**src/rtl/imem_loader.sv**
```systemverilog
// imem_loader
// Program loader for the MIPS core's instruction memory. A framed byte
// stream (LEN, LEN words of IW/8 bytes MSB first, checksum) arrives over a
// valid/ready handshake. Each assembled word is written to the instruction
// SRAM with a one-cycle write pulse. The core is held in reset until a
// complete image has passed its 8-bit checksum.
//
// Ports:
//   clk        clock
//   reset      synchronous, active-high reset
//   start      begin a load (honoured only in IDLE, DONE or ERR)
//   byte_i     stream byte
//   byte_valid byte_i is valid
//   byte_ready loader can accept a byte this cycle
//   mem_addr   SRAM write address
//   mem_data   SRAM write data
//   mem_we     SRAM write enable (one-cycle pulse)
//   mem_cs     SRAM chip select (same as mem_we)
//   cpu_hold   drives the core's reset; low only after a good load
//   done       last load succeeded
//   err        last load failed its checksum
module imem_loader #(
    parameter int IW = 32,
    parameter int AW = 8
) (
    input  logic          clk,
    input  logic          reset,
    input  logic          start,
    input  logic [7:0]    byte_i,
    input  logic          byte_valid,
    output logic          byte_ready,
    output logic [AW-1:0] mem_addr,
    output logic [IW-1:0] mem_data,
    output logic          mem_we,
    output logic          mem_cs,
    output logic          cpu_hold,
    output logic          done,
    output logic          err
);

    localparam int NB  = IW / 8;
    localparam int BCW = (NB > 1) ? $clog2(NB) : 1;

    localparam logic [2:0] S_IDLE  = 3'd0;
    localparam logic [2:0] S_LEN   = 3'd1;
    localparam logic [2:0] S_DATA  = 3'd2;
    localparam logic [2:0] S_WRITE = 3'd3;
    localparam logic [2:0] S_CHK   = 3'd4;
    localparam logic [2:0] S_DONE  = 3'd5;
    localparam logic [2:0] S_ERR   = 3'd6;

    logic [2:0]     state;
    logic [2:0]     next_state;
    logic [BCW-1:0] byte_cnt;
    logic [AW:0]    word_cnt;
    logic [AW-1:0]  wr_addr;
    logic [7:0]     csum;
    logic [IW-1:0]  word_reg;

    logic           accept;
    logic           last_byte;
    logic [7:0]     csum_add;
    logic [IW-1:0]  word_next;
    logic [AW:0]    len_cnt;
    logic           next_ready;

    assign accept    = byte_valid && byte_ready;
    assign last_byte = (byte_cnt == BCW'(NB - 1));
    assign csum_add  = csum + byte_i;
    assign word_next = (word_reg << 8) | IW'(byte_i);

    // A LEN of zero stands for a full memory image of 2^AW words.
    always_comb begin
        if (byte_i == 8'h00) begin
            len_cnt = {1'b1, {AW{1'b0}}};
        end else begin
            len_cnt = (AW+1)'(byte_i);
        end
    end

    // Next-state decode. byte_ready, mem_we and mem_cs are registered from
    // the next state so they are valid for the whole cycle they apply to.
    always_comb begin
        next_state = state;
        case (state)
            S_IDLE:  if (start) next_state = S_LEN;
            S_LEN:   if (accept) next_state = S_DATA;
            S_DATA:  if (accept && last_byte) next_state = S_WRITE;
            S_WRITE: next_state = (word_cnt == (AW+1)'(1)) ? S_CHK : S_DATA;
            S_CHK:   if (accept) next_state = (csum_add == 8'h00) ? S_DONE : S_ERR;
            S_DONE:  if (start) next_state = S_LEN;
            S_ERR:   if (start) next_state = S_LEN;
            default: next_state = S_IDLE;
        endcase
        next_ready = (next_state == S_LEN) || (next_state == S_DATA) ||
                     (next_state == S_CHK);
    end

    // Datapath and registered outputs. mem_addr/mem_data are loaded together
    // with the write pulse so they are stable for the whole WRITE cycle and
    // then hold until the next word is complete.
    always_ff @(posedge clk) begin
        if (reset) begin
            state      <= S_IDLE;
            byte_ready <= 1'b0;
            mem_we     <= 1'b0;
            mem_cs     <= 1'b0;
            mem_addr   <= '0;
            mem_data   <= '0;
            cpu_hold   <= 1'b1;
            done       <= 1'b0;
            err        <= 1'b0;
            byte_cnt   <= '0;
            word_cnt   <= '0;
            wr_addr    <= '0;
            csum       <= '0;
            word_reg   <= '0;
        end else begin
            state      <= next_state;
            byte_ready <= next_ready;
            mem_we     <= (next_state == S_WRITE);
            mem_cs     <= (next_state == S_WRITE);
            case (state)
                S_IDLE, S_DONE, S_ERR: begin
                    if (start) begin
                        done     <= 1'b0;
                        err      <= 1'b0;
                        cpu_hold <= 1'b1;
                    end
                end
                S_LEN: begin
                    if (accept) begin
                        word_cnt <= len_cnt;
                        wr_addr  <= '0;
                        csum     <= byte_i;
                        byte_cnt <= '0;
                        word_reg <= '0;
                    end
                end
                S_DATA: begin
                    if (accept) begin
                        word_reg <= word_next;
                        csum     <= csum_add;
                        if (last_byte) begin
                            byte_cnt <= '0;
                            mem_data <= word_next;
                            mem_addr <= wr_addr;
                        end else begin
                            byte_cnt <= byte_cnt + 1'b1;
                        end
                    end
                end
                S_WRITE: begin
                    wr_addr  <= wr_addr + 1'b1;
                    word_cnt <= word_cnt - 1'b1;
                end
                S_CHK: begin
                    if (accept) begin
                        csum <= csum_add;
                        if (csum_add == 8'h00) begin
                            done     <= 1'b1;
                            cpu_hold <= 1'b0;
                        end else begin
                            err      <= 1'b1;
                            cpu_hold <= 1'b1;
                        end
                    end
                end
                default: ;
            endcase
        end
    end

endmodule
```
**config.mk**
```make
export PLATFORM = ihp-sg13g2
export DESIGN_NAME = imem_loader
export DESIGN_NICKNAME = d
export VERILOG_FILES = /design/src/rtl/imem_loader.sv
export SDC_FILE = /design/constraint.sdc
export NUM_CORES = 1
export LEC_CHECK = 0
export BUFFER_PORTS_ARGS = -buffer_cell sg13g2_buf_2
export CAP_MARGIN = 20
export CORE_MARGIN = 17
export CORE_UTILIZATION = 43
export DETAILED_ROUTE_END_ITERATION = 10
export SYNTH_ARGS = -nofsm -noshare
export SYNTH_HDL_FRONTEND = slang
export SYNTH_SLANG_ARGS = --single-unit
```
**constraint.sdc**
```tcl
create_clock -name clk -period 2.31 [get_ports clk]
set_clock_uncertainty 0.2 [all_clocks]
set_input_delay 0.231 -clock clk [delete_from_list [all_inputs] [get_ports clk]]
set_output_delay 0.231 -clock clk [all_outputs]
set_load 0.02 [all_outputs]
```
==> results of run 1 <==
==> area by class of cell <==
cell class,instances,area (µm²),share of cell area (%)
clock buffer,17,749.3,6.502
clock inverter,13,70.76,0.6140
inverter,13,70.76,0.6140
multi-input combinational,440,4050,35.14
sequential,99,4850,42.08
tie,99,718.5,6.234
timing repair buffer,120,1016,8.816
==> what timing repair did <==
action / CTS / global route
setup buffers: 0 / 0
hold endpoints to repair: 5 / 0
hold buffers: 4 / 0
setup endpoints to repair: 0 / 0
==> power groups by stage <==
stage                     Combinational (mW)  Sequential (mW)  Clock (mW)
after CTS                              0.187             2.35        1.62
after detailed placement               0.183             2.37           0
after global placement                 0.177             2.37           0
after floorplan                        0.157             2.37           0
final                                  0.190             2.35        1.59
after global routing                   0.215             2.35        1.67
==> worst register-to-register path: cells and delay by family, from the launching register on <==
kind	cells	stage delay [ns]
AND/OR/NAND/NOR	4	0.71
buffers and inverters	3	0.68
flip-flops	1	0.21
AO/OA/AOI/OAI	1	0.09
==> metrics by stage <==
step | util [%] | power, mW | setup WS (ns) | area [µm²]
6_report | 52.20 | 4.125 | 0.2194 | 11530
5_1_grt | 52.20 | 4.239 | 0.08026 | 11530
4_1_cts | 52.20 | 4.152 | 0.2629 | 11530
3_5_place_dp | 48.19 | 2.554 | 0.3337 | 10640
3_3_place_gp | 48.19 | 2.548 | 0.4267 | 10640
2_1_floorplan | - | 2.524 | 0.5851 | 10400
==> cells in the final DEF, fill, tap and decap left out, drive strengths merged, types with 7 or more instances in the layout <==
cell type / Yosys / final
nand4: 8 / 8
and2: 15 / 15
a22oi: 38 / 38
nor4: 8 / 8
nor3: 10 / 10
a21oi: 78 / 78
inv: 13 / 26
nor2: 56 / 56
dfrbpq: 99 / 99
nand3b: 7 / 7
mux2: 8 / 8
nand3: 17 / 17
nand2b: 10 / 10
buf: 64 / 133
o21ai: 35 / 35
nand2: 106 / 106
nor2b: 10 / 10
tiehi: 1 / 99
==> worst paths after layout <==
check | startpoint | end | slack [ns] | depth (start not counted)
setup / recovery | byte_i[0] | csum[7] | 0.22 | 11
hold / removal | start | done | 0.02 | 3
setup reg to reg | state[0] | word_reg[1] | 0.32 | 8
hold reg to reg | mem_data[23] | mem_data[23] | 0.09 | 2
==> metal layers <==
metal	track usage [%]	part of all wire (%)
Metal2	18.79	52
Metal3	12.22	45
Metal4	0.1586	3.6
Metal5	0	0
==> cell families after synthesis <==
group,synth area share (%)
buffers and inverters,8.107
xor gates and xnor gates,0.7489
DFF,50.04
AOI/OAI and AO/OA,16.44
and+or+nand+nor,23.07
muxes,1.517
other,0.07489
==> cell usage after synthesis (10+ instances only) <==
library cell,n,area [µm²]
and2_1,15,136.1
buf_1,46,333.8
dfrbpq_1,99,4850
o21ai_1,35,317.5
nand3_1,17,154.2
nor2_1,55,399.2
nand2_1,105,762.0
a22oi_1,38,412.2
nand2b_1,10,90.72
nor2b_1,10,90.72
a21oi_1,77,698.5
inv_1,13,70.76
nor3_1,10,90.72
==> run summary, run 1 <==
vias in the first global route: 4700
dpl hpwl: 14190 µm
status: finished with violations
Worst Max-Slew Pin Slew: 0.3252 ns
CP max stage delay: 0.35 ns
synthesized area: 9693 µm²
TritonCTS Buffers: 17
WL/cell: 23.01 µm
crit path DAT: 2.07 ns
Metal2 wire length: 9526 µm
Initial Util: 43.90%
vias: 4660
H-tree depth: 4
Remaining Overflow, GRT: 0
synthesis-to-layout area growth: 18.91%
CP Data Required Time: 2.29 ns
Root Driver: buf_8
Clock Power Share: 38.4%
post-synthesis sequential area ratio: 50.04%
Total Routing Usage GR: 7.612%
CP Class: primary input to flip-flop
pwr dens: 357.9 nW/µm²
Metal3 WL: 8242 µm
CP max stage cell: dlygate4sd3_1
CP cell instances: dlygate4sd3_1 > buf_2 > nand2_2 > o21ai_1 > nand2_1 > a221oi_1 > buf_1 > nand2_1 > and4_1 > nor3_1 > o21ai_1
largest net degree at the start of global routing: 17
height of the chip: 184.1 µm
Peak VDD IR: 4471 µV
post-layout net count: 802
Metal4 wire len: 663 µm
Core Region: 22080 µm²
Final ANT Viol Nets: 0
Ys Warns: 1
Min-Delay Path Class: primary input to flip-flop
leakage: 712.9 nW
final cell count without fillers: 801
Placed Cells: 767
Netlist cell types: 37
I/O Pins: 58
Slew Viols, Final: 0
WHS: 0.02484 ns
# diodes: 0
#FFs+latches synth: 99
failing checks: max-fanout violations
total negative slack: 0 ns
max-fanout violation count: 1
Routed WL: 18430 µm
initial antenna violation count: 0
clk slew on worst S/H paths: 0.03 ns
clock latency on the worst-skew pair: 0.30 ns
DR vias/cell: 5.818
row cnt: 39
die area: 33910 µm²
clock sinks: 99
setup violators final: 0
RD Place Congestion: 0.4823
CTS tree: done
Cell Int Power: 3.455 mW
global-route wire length before repair: 29950 µm
Startpoint Class: primary input
Max-Slew Margin vs Limit: 87.03%
tap cells: 0
switching pwr: 0.6694 mW
max reg flops: 32
cell family with most CP delay: buffers and inverters
Max Buffers Root-to-Sink: 2
f_max: 478.3 MHz
Fin. Hold Viols: 0
Mapped Cells: 617
Switching Fraction: 16.23%
DR iter-0 viols: 339
Sequential Power Share: 57.0%
Max Cap Viol: 0
Combinational Power Share: 4.6%
Final Cycle Share: 90.50%
minimum clock period: 2.091 ns
CP endpoint kind: flip-flop
CP max FO: 8
DRC: 0
Worst Path Buf+Inv: 3
DRT Pass-1 Iters: 4
Avg Cell Area, Syn: 15.71 µm²
CTS resizes: 0
unrepaired setup endpoints after global routing: no
FILL cells: 1255
Post-synth top flop: dfrbpq_1
Die Width: 184.1 µm
layout cell share with drive strength beyond 1: 10.49%
IO buf count: 57
Power figures use the tool's default switching activity.
==> run 2: changes to the inputs <==
CORE_UTILIZATION = 40   (was 43)
==> run 2 against run 1 <==
The run still ends with max-fanout violations unresolved. Clock-buffer cell count is the same. Worst hold slack gained 0.065 ns. Sequential cell count is the same. Utilization shrank 2.8 points. Clock power is essentially flat. Routed wire length grew 0.14%. Register-to-register slack gained 0.10 ns. Total power grew 0.10%. Global-route usage shrank 0.47 points. Maximum frequency grew 0.57%. Sequential power is essentially flat. Critical path depth is the same.
==> run summary, run 2 (same netlist as run 1, synthesis figures left out) <==
status: finished with violations
failing checks: max-fanout violations
Max Cap Viol: 0
Startpoint Class: primary input
Routed WL: 18460 µm
CP cell instances: dlygate4sd3_1 > buf_2 > nand2_2 > o21ai_1 > nand2_1 > a221oi_1 > buf_1 > nand2_1 > and4_1 > nor3_1 > o21ai_1
setup violators final: 0
Initial Util: 41.35%
max reg flops: 32
DR vias/cell: 5.851
f_max: 481.0 MHz
synthesis-to-layout area growth: 19.58%
vias: 4704
Place WS: 0.3451 ns
TritonCTS Buffers: 17
Crit. Startpoint: byte_i[0]
height of the chip: 189.7 µm
initial antenna violation count: 0
Final Instance Area: 11590 µm²
CP max FO: 8
Metal2 wire length: 9682 µm
tap cells: 0
CTS tree: done
# diodes: 0
clock latency on the worst-skew pair: 0.30 ns
Worst Max-Slew Pin Slew: 0.3124 ns
Remaining Overflow, GRT: 0
Total Routing Usage GR: 7.146%
crit path DAT: 2.06 ns
I/O Pins: 58
Min-Delay Path Class: primary input to flip-flop
IO buf count: 57
die area: 35970 µm²
row cnt: 40
Metal3 WL: 8182 µm
H-tree depth: 4
Slew Viols, Final: 0
Final Cycle Share: 89.99%
postcts setup bufs: 0
minimum clock period: 2.079 ns
vias in the first global route: 4688
top sig layer: Metal4
commonest non-fill, non-tap cell in the layout: nand2_1
Peak VDD IR: 3770 µV
Max-Slew Margin vs Limit: 87.54%
CP max stage delay: 0.36 ns
post-layout net count: 805
clk slew on worst S/H paths: 0.03 ns
Max Buffers Root-to-Sink: 2
Final ANT Viol Nets: 0
Root Driver: buf_8
layout cell share with drive strength beyond 1: 10.82%
Post-DP Area: 10670 µm²
unrepaired setup endpoints after global routing: no
CP max stage cell: dlygate4sd3_1
clock sinks: 99
DR iter-0 viols: 269
RD Place Congestion: 0.4884
CP endpoint kind: flip-flop
CP Class: primary input to flip-flop
DRC: 0
total negative slack: 0 ns
Core Region: 23440 µm²
WL/cell: 22.96 µm
reg2reg start: csum[0]
pwr dens: 356.2 nW/µm²
largest net degree at the start of global routing: 17
Setup WS post-layout: 0.2312 ns
Die Width: 189.7 µm
Hold Startpoint: byte_valid
leakage: 786.0 nW
CP Data Required Time: 2.29 ns
global-route wire length before repair: 30070 µm
DRT Pass-1 Iters: 4
commonest non-fill, non-tap cells in the layout: nand2_1, dfrbpq_1, tiehi, a21oi_1, buf_2
dpl hpwl: 14060 µm
Fin. Hold Viols: 0
max-fanout violation count: 1
Metal4 wire len: 593 µm
run 2: power by group:
part	switching (mW)	internal (mW)	total, mW
registers	0.0123	2.34	2.35
clock network	0.534	1.05	1.59
logic	0.125	0.0653	0.190
total	0.671	3.46	4.13
run 2: path summary, 6_finish.rpt:
check | to | slack, ns | cells past startpoint
setup reg to reg | csum[7] | 0.42 | 9
hold / removal | state[1] | 0.09 | 4
setup / recovery | csum[7] | 0.23 | 11
hold reg to reg | mem_addr[4] | 0.09 | 2
run 2: critical path: cells and delay by family:
kind / cells / cell delay, ns
AND/OR/NAND/NOR: 5 / 0.57
buffers and inverters: 3 / 0.72
AO/OA/AOI/OAI: 3 / 0.53
run 2: metrics by stage:
step                utilization (%)  instances  hold WS (ns)  power [mW]
floorplan                         -        715       0.07301       2.524
global placement              45.53        768       0.07817       2.546
detailed placement            45.53        768       0.08993       2.553
CTS                           49.44        804       0.07570       4.155
global route                  49.44        804        0.1100       4.247
finish                        49.44        804       0.08976       4.129
run 2: repair_timing:
action                                 in CTS  in global routing
hold buffers                                6                  0
endpoints found under the hold margin       6                  0
gates resized for setup                     0                  0
run 2: area by class of cell:
type                    count  area [µm²]
clock buffers              17       749.3
clock inverters            13       70.76
fillers                  1414       11850
inverters                  13       70.76
multi-input cells         440        4050
flip-flops and latches     99        4850
tie cells                  99       718.5
repair buffers            123        1081
run 2: routing by layer:
metal / vias up / track usage (%)
Metal4: 0 / 0.06195
Metal2: 2117 / 18.40
Metal3: 119 / 10.97
Metal5: - / 0
Metal1: 2468 / -
